$ cat src/rtl/scan_order_gen_pkg.sv
// Shared types and helpers for the scan-order address generator.
// SCAN_ZIGZAG_EN only affects the top and walker; this package is build-independent.
package scan_pkg;

    typedef enum logic [1:0] {
        SCAN_RASTER = 2'd0,
        SCAN_MORTON = 2'd1,
        SCAN_COLUMN = 2'd2,
        SCAN_ZIGZAG = 2'd3
    } scan_mode_e;

    typedef enum logic {
        DIR_UP   = 1'b0,
        DIR_DOWN = 1'b1
    } zz_dir_e;

    typedef enum logic {
        ST_IDLE   = 1'b0,
        ST_ACTIVE = 1'b1
    } scan_state_e;

    localparam int MAX_LOG2_DIM = 5;
    localparam int MAX_ID_W     = 2 * MAX_LOG2_DIM;

    // Gathers the even bits of v, LSB first; pass v >> 1 to gather the odd bits.
    function automatic logic [MAX_LOG2_DIM-1:0] deinterleave(input logic [MAX_ID_W-1:0] v);
        logic [MAX_LOG2_DIM-1:0] res;
        res = '0;
        for (int i = 0; i < MAX_LOG2_DIM; i++) begin
            res[i] = v[2*i];
        end
        return res;
    endfunction

endpackage

$ cat src/rtl/scan_order_gen_zigzag_walk.sv
// Sequential JPEG zigzag walker over a DIM x DIM block; only instantiated when
// SCAN_ZIGZAG_EN is defined.
module scan_zigzag_walk
    import scan_pkg::*;
#(
    parameter int LOG2_DIM = 3
) (
    input  logic                clk,
    input  logic                rstn,
    input  logic                restart,
    input  logic                step,
    output logic [LOG2_DIM-1:0] r,
    output logic [LOG2_DIM-1:0] c
);

    localparam logic [LOG2_DIM-1:0] EDGE = '1;

    zz_dir_e dir_q;

    always_ff @(posedge clk or negedge rstn) begin
        if (!rstn) begin
            r     <= '0;
            c     <= '0;
            dir_q <= DIR_UP;
        end else if (restart) begin
            r     <= '0;
            c     <= '0;
            dir_q <= DIR_UP;
        end else if (step) begin
            if (dir_q == DIR_UP) begin
                // Edge checks on the right column take precedence over the top row.
                if (c == EDGE) begin
                    r     <= r + 1'b1;
                    dir_q <= DIR_DOWN;
                end else if (r == '0) begin
                    c     <= c + 1'b1;
                    dir_q <= DIR_DOWN;
                end else begin
                    r <= r - 1'b1;
                    c <= c + 1'b1;
                end
            end else begin
                if (r == EDGE) begin
                    c     <= c + 1'b1;
                    dir_q <= DIR_UP;
                end else if (c == '0) begin
                    r     <= r + 1'b1;
                    dir_q <= DIR_UP;
                end else begin
                    r <= r + 1'b1;
                    c <= c - 1'b1;
                end
            end
        end
    end

endmodule

$ cat src/rtl/scan_order_gen.sv
// Scan-order element index generator (raster, Morton, column, zigzag) with valid/ready output.
// Zigzag order requires SCAN_ZIGZAG_EN; without it mode 3 falls back to raster.
//
// state     | meaning
// ST_IDLE   | no block in progress, outputs invalid, waiting for sob
// ST_ACTIVE | presenting element cnt of the current block
module scan_order_gen
    import scan_pkg::*;
#(
    parameter  int LOG2_DIM = 3,
    localparam int ID_W     = 2 * LOG2_DIM
) (
    input  logic                clk,
    input  logic                rstn,
    input  logic                sob,
    input  logic [1:0]          mode,
    input  logic                zid_rdy,
    output logic [ID_W-1:0]     zid,
    output logic [LOG2_DIM-1:0] zrow,
    output logic [LOG2_DIM-1:0] zcol,
    output logic                zid_vld,
    output logic                zid_last,
    output logic                busy
);

    localparam logic [ID_W-1:0] LAST_CNT = '1;

    scan_state_e     state_q, state_d;
    logic [ID_W-1:0] cnt_q, cnt_d;
    scan_mode_e      mode_q, mode_d;
    scan_mode_e      sob_mode;
    logic            xfer;
    logic            is_last;

`ifdef SCAN_ZIGZAG_EN
    assign sob_mode = scan_mode_e'(mode);
`else
    assign sob_mode = (mode == 2'd3) ? SCAN_RASTER : scan_mode_e'(mode);
`endif

    assign xfer    = (state_q == ST_ACTIVE) && zid_rdy;
    assign is_last = (cnt_q == LAST_CNT);

    always_ff @(posedge clk or negedge rstn) begin
        if (!rstn) begin
            state_q <= ST_IDLE;
            cnt_q   <= '0;
            mode_q  <= SCAN_RASTER;
        end else begin
            state_q <= state_d;
            cnt_q   <= cnt_d;
            mode_q  <= mode_d;
        end
    end

    // sob wins over the normal step in both states, which also gives the zero-bubble chain.
    always_comb begin
        state_d = state_q;
        cnt_d   = cnt_q;
        mode_d  = mode_q;
        case (state_q)
            ST_IDLE: begin
                if (sob) begin
                    state_d = ST_ACTIVE;
                    mode_d  = sob_mode;
                    cnt_d   = '0;
                end
            end
            ST_ACTIVE: begin
                if (sob) begin
                    mode_d = sob_mode;
                    cnt_d  = '0;
                end else if (xfer) begin
                    if (is_last) begin
                        state_d = ST_IDLE;
                        cnt_d   = '0;
                    end else begin
                        cnt_d = cnt_q + ID_W'(1);
                    end
                end
            end
            default: state_d = ST_IDLE;
        endcase
    end

`ifdef SCAN_ZIGZAG_EN
    logic [LOG2_DIM-1:0] zz_r, zz_c;

    scan_zigzag_walk #(
        .LOG2_DIM(LOG2_DIM)
    ) u_zigzag_walk (
        .clk    (clk),
        .rstn   (rstn),
        .restart(sob || (xfer && is_last)),
        .step   (xfer && !is_last && !sob),
        .r      (zz_r),
        .c      (zz_c)
    );
`endif

    always_comb begin
        logic [MAX_ID_W-1:0] cnt_ext;
        cnt_ext = MAX_ID_W'(cnt_q);
        zrow    = cnt_q[ID_W-1:LOG2_DIM];
        zcol    = cnt_q[LOG2_DIM-1:0];
        case (mode_q)
            SCAN_COLUMN: begin
                zrow = cnt_q[LOG2_DIM-1:0];
                zcol = cnt_q[ID_W-1:LOG2_DIM];
            end
            SCAN_MORTON: begin
                zrow = LOG2_DIM'(deinterleave(cnt_ext >> 1));
                zcol = LOG2_DIM'(deinterleave(cnt_ext));
            end
`ifdef SCAN_ZIGZAG_EN
            SCAN_ZIGZAG: begin
                zrow = zz_r;
                zcol = zz_c;
            end
`endif
            default: ;
        endcase
    end

    assign zid      = {zrow, zcol};
    assign zid_vld  = (state_q == ST_ACTIVE);
    assign busy     = zid_vld;
    assign zid_last = zid_vld && is_last;

endmodule

$ cat config.mk
export PLATFORM = asap7
export DESIGN_NAME = scan_order_gen
export DESIGN_NICKNAME = d
export VERILOG_FILES = /design/src/rtl/scan_order_gen_pkg.sv /design/src/rtl/scan_order_gen_zigzag_walk.sv /design/src/rtl/scan_order_gen.sv
export SDC_FILE = /design/constraint.sdc
export NUM_CORES = 1
export LEC_CHECK = 0
export BUFFER_PORTS_ARGS = -buffer_cell BUFx2_ASAP7_75t_R
export CORE_MARGIN = 1.2
export CORE_UTILIZATION = 35
export CORNER = BC
export CTS_CLUSTER_SIZE = 16
export DETAILED_ROUTE_END_ITERATION = 10
export GPL_TIMING_DRIVEN = 0
export PLACE_DENSITY_LB_ADDON = 0.3
export SYNTH_ARGS = -nofsm -noshare
export SYNTH_HDL_FRONTEND = slang
export SYNTH_SLANG_ARGS = --single-unit
export TNS_END_PERCENT = 100
$ cat constraint.sdc
# times in ps, capacitances in fF
create_clock -name clk -period 256 [get_ports clk]
set_input_delay 12.8 -clock clk [delete_from_list [all_inputs] [get_ports clk]]
set_output_delay 12.8 -clock clk [all_outputs]
set_load 2 [all_outputs]
* Yosys cells after proc, flatten, opt, wreduce, memory -nomap -nowiden
Index checks and enable logic that the tools add are counted.
Storage, ports and cells: flip-flop bits (word level) 9, bits in latches 0, RAM bits 0, bits in read-only memories 0, bits of input ports 6, output and inout bits 15, logic and storage cells 28, memories kept 0
Cells by class: $add $sub $neg 1, multiply operators 0, divide/modulo/power cells 0, magnitude comparators 0, equal/unequal tests 6, shift operators 0, mux-type cells 14, bitwise gates (word level) 1, reductions and logical operators 3
Operators with widths (number):
- $mux 6 | 4
- $pmux 3 s2 | 2
- $pmux 6 s2 | 1
- $add 6x1->6 const B | 1
- $eq 6x6->1 const B | 1
- $eq 2x2->1 const B | 2
- $mux 1 | 4
- $mux 2 | 2
- $ne 3x2->1 const B | 1
- $eq 2x1->1 const B | 1
- $logic_and 1x1->1 | 2
- $ne 2x2->1 const B | 1
- $pmux 1 s2 | 1
- $reduce_and 2->1 | 1
- $not 1->1 | 1

* Logic depth before layout (Yosys ltp)
Gate-level depths: netlist of the first run.
depth in word-level cells 5, mapped depth 5, mapped depth without buffers 4

* Worst setup path before layout of the first run
OpenSTA, ideal clock, no wires.
path type reg-to-reg, start point register cnt_q[2], end point register cnt_q[5], setup time 14.7 ps, data arrival time 150.6 ps, data required time 241.3 ps, setup slack 90.7 ps, cell stages (with the launch flop) 5, buffers on the path 0, period minus slack after synthesis 165.3 ps, cells stage by stage DFFASRHQNx1 > OR3x1 > OR4x1 > XOR2x2 > AND2x2
Between the ends: longest elaborated chain between the ends 5, elaborated cells on any way between the ends 6, those cells by class 1 x add/sub; 1 x eq/ne; 4 x mux
Ends and longest elaborated chain:
- from (decl) | RTL line scan_order_gen.sv:29 | logic [ID_W-1:0] cnt_q, cnt_d;
- from (signal assigned) | RTL line scan_order_gen.sv:51 | cnt_q <= cnt_d;
- $add 6x1->6 / $eq 6x6->1 (equally long branches) | RTL line scan_order_gen.sv:78, scan_order_gen.sv:42
- $mux 6 * | RTL line scan_order_gen.sv:74 | if (is_last) begin
- $mux 6 * | RTL line scan_order_gen.sv:73 | end else if (xfer) begin
- $mux 6 * | RTL line scan_order_gen.sv:70 | if (sob) begin
- $pmux 6 s2 * | RTL line scan_order_gen.sv:61 | case (state_q)
Mark *: on every way between the ends. The rest lies on a longest branch, timed or not. The select of a mux whose other input is x is not followed. A chain may end at the register's enable or synchronous reset.

* Final worst setup path of the first run
start point register mode_q[1], end point output port zid[2]
Between the ends: longest elaborated chain between the ends 2, elaborated cells on any way between the ends 3, those cells by class 2 x eq/ne; 1 x mux
Ends and longest elaborated chain:
- from (decl) | RTL line scan_order_gen.sv:30 | scan_mode_e mode_q, mode_d;
- from (signal assigned) | RTL line scan_order_gen.sv:52 | mode_q <= mode_d;
- $eq 2x1->1 / $eq 2x2->1 (equally long branches) | RTL line scan_order_gen.sv:106 | case (mode_q)
- $pmux 3 s2 * | RTL line scan_order_gen.sv:106
- to (decl) | RTL line scan_order_gen.sv:18 | output logic [ID_W-1:0] zid,
Mark *: on every way between the ends. The rest lies on a longest branch, timed or not.

==> results of run 1 <==
power by group through the flow:
stage          Clock [mW]  Sequential (mW)  Combinational [mW]
2_1_floorplan           0           0.0397              0.0339
3_3_place_gp            0           0.0401              0.0485
3_5_place_dp            0           0.0401              0.0488
4_1_cts            0.0402           0.0393              0.0498
5_1_grt            0.0418           0.0395              0.0524
6_report           0.0400           0.0392              0.0493
critical path, stage by stage, from the launching register on:
cell,delay (ps)
DFFASRHQNx1,58
INVx1,24
AND2x2,26
AO221x1,23
INVx1,8
BUFx2,13
BUFx2,14
per-stage QoR:
step           power [mW]  std cells
2_1_floorplan     0.07359         83
3_3_place_gp      0.08854        139
3_5_place_dp      0.08892        139
4_1_cts            0.1293        146
5_1_grt            0.1336        146
6_report           0.1286        146
per-layer routing:
layer | global-route usage [%] | part of all wire (%)
M7 | 0 | 0
M6 | 0 | 0
M3 | 8.048 | 47
M2 | 9.190 | 37
M4 | 1.352 | 9.3
M5 | 2.261 | 5.5
worst paths after layout:
check                      slack, ps  depth (start not counted)   endpoint  startpoint
max in group asynchronous        240                          3   cnt_q[4]        rstn
min in group asynchronous          5                          3       busy        rstn
max                               48                          6     zid[2]   mode_q[1]
min                            -0.04                          3  mode_q[0]     mode[1]
min reg2reg                       58                          2  mode_q[0]   mode_q[0]
max reg2reg                       79                          4   cnt_q[5]    cnt_q[1]
layout make-up:
class,count,area (um^2)
well taps,36,1.050
flip-flops and latches,9,3.412
clock buffers,4,0.2916
tie cells,9,0.3937
multi-input cells,46,4.709
fillers,153,11.97
inverters,10,0.4374
plain buffers,9,0.7290
repair buffers,23,1.677
Yosys cell counts:
| library cell | count |
|---|---|
| AOI21x1 | 3 |
| NAND2x1 | 2 |
| OR3x1 | 4 |
| OR2x2 | 3 |
| AO21x1 | 7 |
| AND3x1 | 5 |
| DFFASRHQNx1 | 9 |
| INVx1 | 10 |
| BUFx6f | 1 |
| NOR2x1 | 1 |
| OA21x2 | 2 |
| XNOR2x2 | 2 |
| OAI21x1 | 3 |
| OA211x2 | 3 |
| AND2x2 | 5 |
| XOR2x2 | 2 |
| OR4x1 | 3 |
| TIEHIx1 | 1 |
| AO221x1 | 1 |
| BUFx2 | 8 |
sequential cells by signal (all words and copies together) (netlist names):
| name | cells |
|---|---|
| busy | 1 |
| cnt_q | 6 |
| mode_q | 2 |
timing repair:
item / 4_1_cts / 5_1_grt
endpoints found under the hold margin: 11 / 0
hold buffers: 3 / 0
endpoints found under the setup margin: 0 / 0
cell families after synthesis:
family | after synthesis | share of synthesized area [%]
xor gates and xnor gates | 4 | 6.875
other | 1 | 0.4688
buffers and inverters | 19 | 12.50
DFF | 9 | 36.56
and+or+nand+nor | 23 | 22.03
AOI/OAI and AO/OA | 19 | 21.56
==> flow_metrics.tcl, run 1 <==
set metrics [dict create \
    cp_data_required_time_ps 243 \
    grt_pass1_vias 723 \
    drive_gt1_share_pct 48.18 \
    ant_nets 0 \
    cts_max_path_buffers 2 \
    post-route-min-period_ps 207.9 \
    mostFrequentLayoutCells "35 x BUFx2, 10 x INVx1, 9 x DFFASRHQNx1, 9 x TIEHIx1, 7 x AO21x1" \
    drt_first_pass_iters 3 \
    dp_hpwl_um 146.5 \
    ys_types 20 \
    ys_ff_latch 9 \
    synth_top_area_cell "DFFASRHQNx1" \
    globalRouteTotalUtil_pct 4.250 \
    slew_headroom_pct 86.22 \
    clock-sinks 9 \
    fin_setup_tns_ps 0 \
    dpl-instance-area_um2 12.19 \
    htree_levels 1 \
    route.m4.wl_um 17 \
    setup_viol 0 \
    dr_wl_m3_um 86 \
    routed_wl_um 182 \
    whs_ps -0.04428 \
    p_leak_nw 6.629 \
    die_h_um 7.563 \
    final_area_um2 12.70 \
    powerDensity_mw_per_mm2 10120 \
    comb_power_share_pct 38.3 \
    seqPwrFrac_pct 30.5 \
    layout_commonest_cell "BUFx2" \
    start_util_pct 37.82 \
    switching_power_mw 0.04561 \
    wl_m2_um 67 \
    final.setup.worst_slack_ps 48.06 \
    numCtsBuffers 3 \
    place_congestion 0.4507 \
    maxSlewViolCount 0 \
    arrival_ps 195 \
    num_rows 18 \
    areaGrowthSynthToFinish_pct 36.10 \
    drt_iter0_drc 23 \
    drcViolationCount 0 \
    seq_area_frac_synth_pct 36.56 \
    synth_area_um2 9.331 \
    grt_first_pass_wirelength_um 315 \
    hold_viol 1 \
    grt-ovfl-total 0 \
    pwr-share-clk_pct 31.1 \
    crit_fanout 7 \
    netSwitchingFraction_pct 35.48 \
    status "finished, violations left" \
    vias 753 \
    die_area_um2 57.20 \
    min_period_over_period_pct 81.23 \
    start_kind "flip-flop" \
    peakVddDrop_mv 2.918 \
    synth_area_per_cell_um2 0.1244 \
    synth.area.top_cells "DFFASRHQNx1 37%, AO21x1 6.6%, BUFx2 6.3%" \
    drv_cap 0 \
    synthCells 75 \
    cts_tree "built" \
    ioPinCount 21 \
    post-cts-setup-buffer-count 0 \
    fmax_mhz 4809 \
    violations "hold timing" \
    cts_root_buf "BUFx2" \
    nets 117 \
    numPortBuffers 20 \
    clock_skew_ps 1.413 \
    insertion_delay_ps 29 \
    viasPerCell 5.158 \
    p_int_mw 0.08295 \
    yosysWarnings 1 \
    n_antenna_cell 0 \
    path_clk_slew_ps 13 \
    synth.top_cell.area_share_pct 36.56 \
    pre_cts_slack_ps 79.89 \
    critPathCaptureType "primary output" \
    post_drt_wl_per_cell_um 1.247 \
    hold_path_class "input pin to flip-flop" \
    die_w_um 7.563 \
    coreArea_um2 24.67 \
    utilization_pct 51.48 \
    post_cts_resized 0 \
    grt_max_degree 11 \
    tightest_slew_ps 44.11 \
    rsz0062_at_grt "no" \
    worstSetupPathType "flip-flop to primary output" \
]
Power figures use the tool's default switching activity.
==> inputs of run 2 (changes only) <==
--- a/config.mk
+++ b/config.mk
@@ -5,6 +5,7 @@
 export SDC_FILE = /design/constraint.sdc
 export NUM_CORES = 1
 export LEC_CHECK = 0
+export ABC_AREA = 1
 export BUFFER_PORTS_ARGS = -buffer_cell BUFx2_ASAP7_75t_R
 export CORE_MARGIN = 1.2
 export CORE_UTILIZATION = 35
==> constraint.sdc (replaced) <==
# times in ps, capacitances in fF
create_clock -name clk -period 180 [get_ports clk]
set_input_delay 9 -clock clk [delete_from_list [all_inputs] [get_ports clk]]
set_output_delay 9 -clock clk [all_outputs]
set_load 2 [all_outputs]
==> run 2 against run 1 <==
The run now ends clean. Non-clock buffer count increased by 5. Core utilization increased by 3.0 points. Synthesized cell count increased by 16%. Register-to-register slack got worse by 45 ps. Hold slack improved by 0.78 ps. Cell area increased by 19%. Clock power increased by 40%. Sequential power increased by 110%.
==> flow_metrics.tcl, run 2 <==
set metrics [dict create \
    critPathCaptureType "primary output" \
    cp_data_required_time_ps 171 \
    synth_most_common_cell "NAND2x1" \
    synthCells 87 \
    setup_viol 0 \
    worstSetupPathType "flip-flop to primary output" \
    final.setup.worst_slack_ps 3.329 \
    synth.area.top_cells "DFFASRHQNx1 32%, NAND2x1 12%, AOI21x1 10%" \
    dp.cells 153 \
    drt_iter0_drc 14 \
    die_h_um 7.880 \
    crit_path_max_incr_delay_ps 46 \
    slew_headroom_pct 82.72 \
    fmax_mhz 5660 \
    numPortBuffers 20 \
    htree_levels 1 \
    yosysWarnings 1 \
    grt-ovfl-total 0 \
    start_kind "flip-flop" \
    coreArea_um2 27.70 \
    n_antenna_cell 0 \
    viasPerCell 4.958 \
    synth_area_per_cell_um2 0.1208 \
    hold_viol 0 \
    path_clk_slew_ps 13 \
    hold_path_class "input pin to asynchronous set/reset pin" \
    drv_cap 0 \
    die_area_um2 62.09 \
    dp_hpwl_um 158.8 \
    ioPinCount 21 \
    post_drt_wl_per_cell_um 1.205 \
    globalRouteTotalUtil_pct 4.459 \
    ant_nets 0 \
    grt_pass1_vias 814 \
    synth_area_um2 10.51 \
    nets 135 \
    peakVddDrop_mv 7.568 \
    mostFrequentLayoutCells "23 x BUFx2, 14 x NAND2x1, 14 x BUFx3" \
    crit_fanout 4 \
    vias 823 \
    utilization_pct 54.47 \
    top_register "cnt_q" \
    cts_max_path_buffers 2 \
    synth_flop_cell "DFFASRHQNx1" \
    reg2reg_from "cnt_q[1]" \
    num_rows 19 \
    synth_top_area_cell "DFFASRHQNx1" \
    critPathBufInv 3 \
    arrival_ps 168 \
    place_congestion 0.4527 \
    routed_wl_um 200 \
    nFillCells 167 \
    start_util_pct 37.95 \
    grt_max_degree 10 \
    largest_reg_flops 6 \
    numCtsBuffers 3 \
    synth.top_cell.area_share_pct 32.45 \
    grt_first_pass_wirelength_um 351 \
    cp-startpoint "mode_q[0]" \
    ys_types 22 \
    cpMaxStageDelayCell "DFFASRHQNx1" \
    multi_input_area_um2 5.992 \
    seq_area_frac_synth_pct 32.45 \
    rsz0062_at_grt "yes" \
    drt_first_pass_iters 2 \
    ys_top_cells_by_count "15 x NAND2x1, 10 x INVx1, 9 x AOI21x1, 9 x DFFASRHQNx1" \
    tightest_slew_ps 55.29 \
    min_period_over_period_pct 98.15 \
    post-route-min-period_ps 176.7 \
    insertion_delay_ps 29 \
    cts_tree "built" \
    stdcell_count 166 \
    ys_ff_latch 9 \
    cts_root_buf "BUFx2" \
    p_leak_nw 8.815 \
    layout_commonest_cell "BUFx2" \
    pre_cts_slack_ps 15.52 \
    powerDensity_mw_per_mm2 20070 \
    maxSlewViolCount 0 \
    async_reset_ff_share_pct 100.0 \
    status "completed" \
    drcViolationCount 0 \
    drive_gt1_share_pct 46.09 \
    power_mw 0.3029 \
    crit_family "flip-flops" \
    clock-sinks 9 \
    areaGrowthSynthToFinish_pct 43.55 \
    cp_cell_sequence "BUFx3, XNOR2x2, NAND2x1, NAND2x1, BUFx3, BUFx6f" \
    whs_ps 0.7378 \
    die_w_um 7.880 \
    regArea_um2 3.412 \
    clock_skew_ps 1.706 \
]
## run 2: cell type report
type	count	share of cell area, %
buffer	5	3.188
clock buffer	4	1.932
inverter	13	4.638
multi-input combinational	56	39.71
sequential	9	22.61
tap	38	7.343
tie	9	2.609
timing repair buffer	32	17.97
## run 2: logic make-up (layout without fill, tap and decap cells)
group / Yosys count / after routing / share of synthesized area (%)
AND/OR/NAND/NOR: 35 / 35 / 32.18
buffers and inverters: 21 / 54 / 11.79
AO/OA/AOI/OAI: 19 / 19 / 20.11
flip-flops: 9 / 9 / 32.45
XOR/XNOR: 2 / 2 / 3.051
other: 1 / 9 / 0.4161
## run 2: routing by layer
metal | vias to the layer above | part of all wire, % | wire length, um | track usage [%]
M1 | 340 | - | - | -
M2 | 428 | 40 | 80 | 9.337
M3 | 45 | 46 | 91 | 8.438
M4 | 10 | 9.5 | 19 | 1.791
M5 | 0 | 4.0 | 8 | 2.401
M6 | 0 | 0 | 0 | 0
M7 | - | 0 | 0 | 0
## run 2: worst paths after layout
kind                        endpoint  slack (ps)  cells after the start
max                           zid[1]           3                      6
min                         cnt_q[1]         0.7                      3
max reg2reg                 cnt_q[2]          35                      4
min reg2reg                     busy          45                      1
max in group asynchronous       busy         169                      3
min in group clk           mode_q[0]           3                      3
## run 2: worst min-delay path: stages
cell and delay (ps):
BUFx2 10, BUFx2 11, BUFx2 22
## run 2: stage by stage
stage                     area, um^2  TNS [ps]
final                          15.09         0
after global routing           15.09    -8.455
after CTS                      14.39         0
after detailed placement       13.43         0
after global placement         13.43         0
after floorplan                10.86         0
## run 2: repair_timing
action                                  in CTS  in global routing
pin swaps                                    2                  8
setup buffers                                2                  6
hold buffers                                 4                  0
gates resized for setup                      5                 15
endpoints found under the setup margin      13                  7
hold endpoints to repair                    10                  0
## run 2: power by group
| group | switching (mW) | internal, mW |
|---|---|---|
| combinational | 0.0814 | 0.0841 |
| clock | 0.0267 | 0.0294 |
| sequential | 0.0131 | 0.0683 |
| total | 0.121 | 0.182 |
==> inputs of run 3 (changes only) <==
--- a/config.mk
+++ b/config.mk
@@ -8,7 +8,7 @@
 export ABC_AREA = 1
 export BUFFER_PORTS_ARGS = -buffer_cell BUFx2_ASAP7_75t_R
 export CORE_MARGIN = 1.2
-export CORE_UTILIZATION = 35
+export CORE_UTILIZATION = 47
 export CORNER = BC
 export CTS_CLUSTER_SIZE = 16
 export DETAILED_ROUTE_END_ITERATION = 10
==> run 3 against run 2 <==
Register-to-register slack about the same. Non-clock buffer count increased by 2. Flip-flop and latch count unchanged. Clock skew decreased by 0.39 ps. Count of clock-buffer cells in the layout unchanged. Fmax increased by 0.35%. Critical path depth unchanged. Sequential power decreased by 0.7%.
==> flow_metrics.tcl, run 3 (synthesized netlist as in run 2, its figures left out) <==
set metrics [dict create \
    drcViolationCount 0 \
    insertion_delay_ps 29 \
    power_mw 0.3078 \
    grt-ovfl-total 0 \
    slew_headroom_pct 83.32 \
    die_w_um 7.129 \
    ioPinCount 21 \
    drive_gt1_share_pct 46.92 \
    areaGrowthSynthToFinish_pct 43.14 \
    powerDensity_mw_per_mm2 20450 \
    top_register "cnt_q" \
    coreArea_um2 20.06 \
    globalRouteTotalUtil_pct 5.319 \
    viasPerCell 5.321 \
    nets 137 \
    status "completed" \
    drt_iter0_drc 3 \
    cts_tree "built" \
    die_area_um2 50.82 \
    vias 862 \
    htree_levels 1 \
    num_rows 16 \
    peakVddDrop_mv 7.072 \
    numCtsBuffers 3 \
    final_area_um2 15.05 \
    post-route-min-period_ps 176.1 \
    p_leak_nw 9.048 \
    layout_commonest_cell "BUFx2" \
    crit_fanout 4 \
    cp-startpoint "mode_q[0]" \
    mostFrequentLayoutCells "23 x BUFx2, 16 x BUFx3, 14 x NAND2x1" \
    ant_nets 0 \
    start_kind "flip-flop" \
    grt_first_pass_wirelength_um 343 \
    cts_root_buf "BUFx2" \
    min_period_over_period_pct 97.81 \
    dpl-instance-area_um2 13.25 \
    die_h_um 7.129 \
    start_util_pct 52.40 \
    n_antenna_cell 0 \
    fmax_mhz 5680 \
    grt_max_degree 10 \
    clock-sinks 9 \
    grt_pass1_vias 841 \
    cp_data_required_time_ps 171 \
    post_drt_wl_per_cell_um 1.290 \
    routed_wl_um 209 \
    arrival_ps 167 \
    hold_path_class "input pin to asynchronous set/reset pin" \
    hold_viol 0 \
    clock_skew_ps 1.311 \
    numPortBuffers 20 \
    path_clk_slew_ps 13 \
    worstSetupPathType "flip-flop to primary output" \
    tightest_slew_ps 53.38 \
    reg2reg_from "cnt_q[1]" \
    setup_viol 0 \
    drv_cap 0 \
    maxSlewViolCount 0 \
    largest_reg_flops 6 \
    rsz0062_at_grt "yes" \
    cts_max_path_buffers 2 \
    dp_hpwl_um 169.3 \
    critPathCaptureType "primary output" \
    drt_first_pass_iters 2 \
    fin_setup_tns_ps 0 \
    place_congestion 0.4556 \
]
run 3: power breakdown:
part | switching (mW) | internal [mW]
sequential | 0.0124 | 0.0683
combinational | 0.0833 | 0.0875
clock | 0.0269 | 0.0294
total | 0.123 | 0.185
run 3: path summary, 6_finish.rpt:
path / cells after the start / end / slack (ps)
worst max-delay path: 6 / zid[2] / 4
worst min-delay path: 3 / cnt_q[4] / 0.5
worst max register to register: 4 / cnt_q[2] / 34
worst min register to register: 1 / busy / 45
max in group asynchronous: 3 / cnt_q[1] / 168
min in group clk: 3 / mode_q[0] / 3
run 3: cell type report:
type	count	area, um^2
Inverter	13	0.7144
Fill cell	112	5.016
Sequential cell	9	3.412
Clock buffer	4	0.2916
Timing Repair Buffer	34	2.887
Multi-Input combinational cell	56	5.934
Buffer	5	0.4811
Tie cell	9	0.3937
Tap cell	32	0.9331
run 3: layer usage:
metal	part of all wire (%)	up-vias	global-route usage, %	wire length [um]
M2	37	468	10.77	77
M3	50	40	10.58	104
M4	8.6	10	1.899	18
M1	-	344	-	-
M5	3.8	0	2.710	8
M6	0	0	0	0
M7	0	-	0	0
run 3: per-stage QoR:
step                hold slack (ps)  setup slack (ps)  util (%)  std cells
floorplan                    -7.904             31.73         -         95
global placement              13.82             17.27     66.06        147
detailed placement            13.87             14.41     66.06        147
CTS                          0.7853            0.1280     70.64        157
global route                 0.2796            -3.706     75.00        162
finish                       0.4804             3.943     75.00        162
run 3: worst max-delay path: stages (launching register included):
cell	delay, ps
DFFASRHQNx1	46
BUFx3	16
XNOR2x2	30
NAND2x1	11
NAND2x1	9
BUFx3	14
BUFx6f	11
run 3: timing repair:
| item | 4_1_cts | 5_1_grt |
|---|---|---|
| hold endpoints to repair | 10 | 0 |
| setup buffers | 2 | 8 |
| setup endpoints to repair | 13 | 7 |
| pin swaps | 2 | 8 |
| hold buffers | 4 | 0 |
| gates cloned | 0 | 0 |
| resized for setup | 5 | 15 |
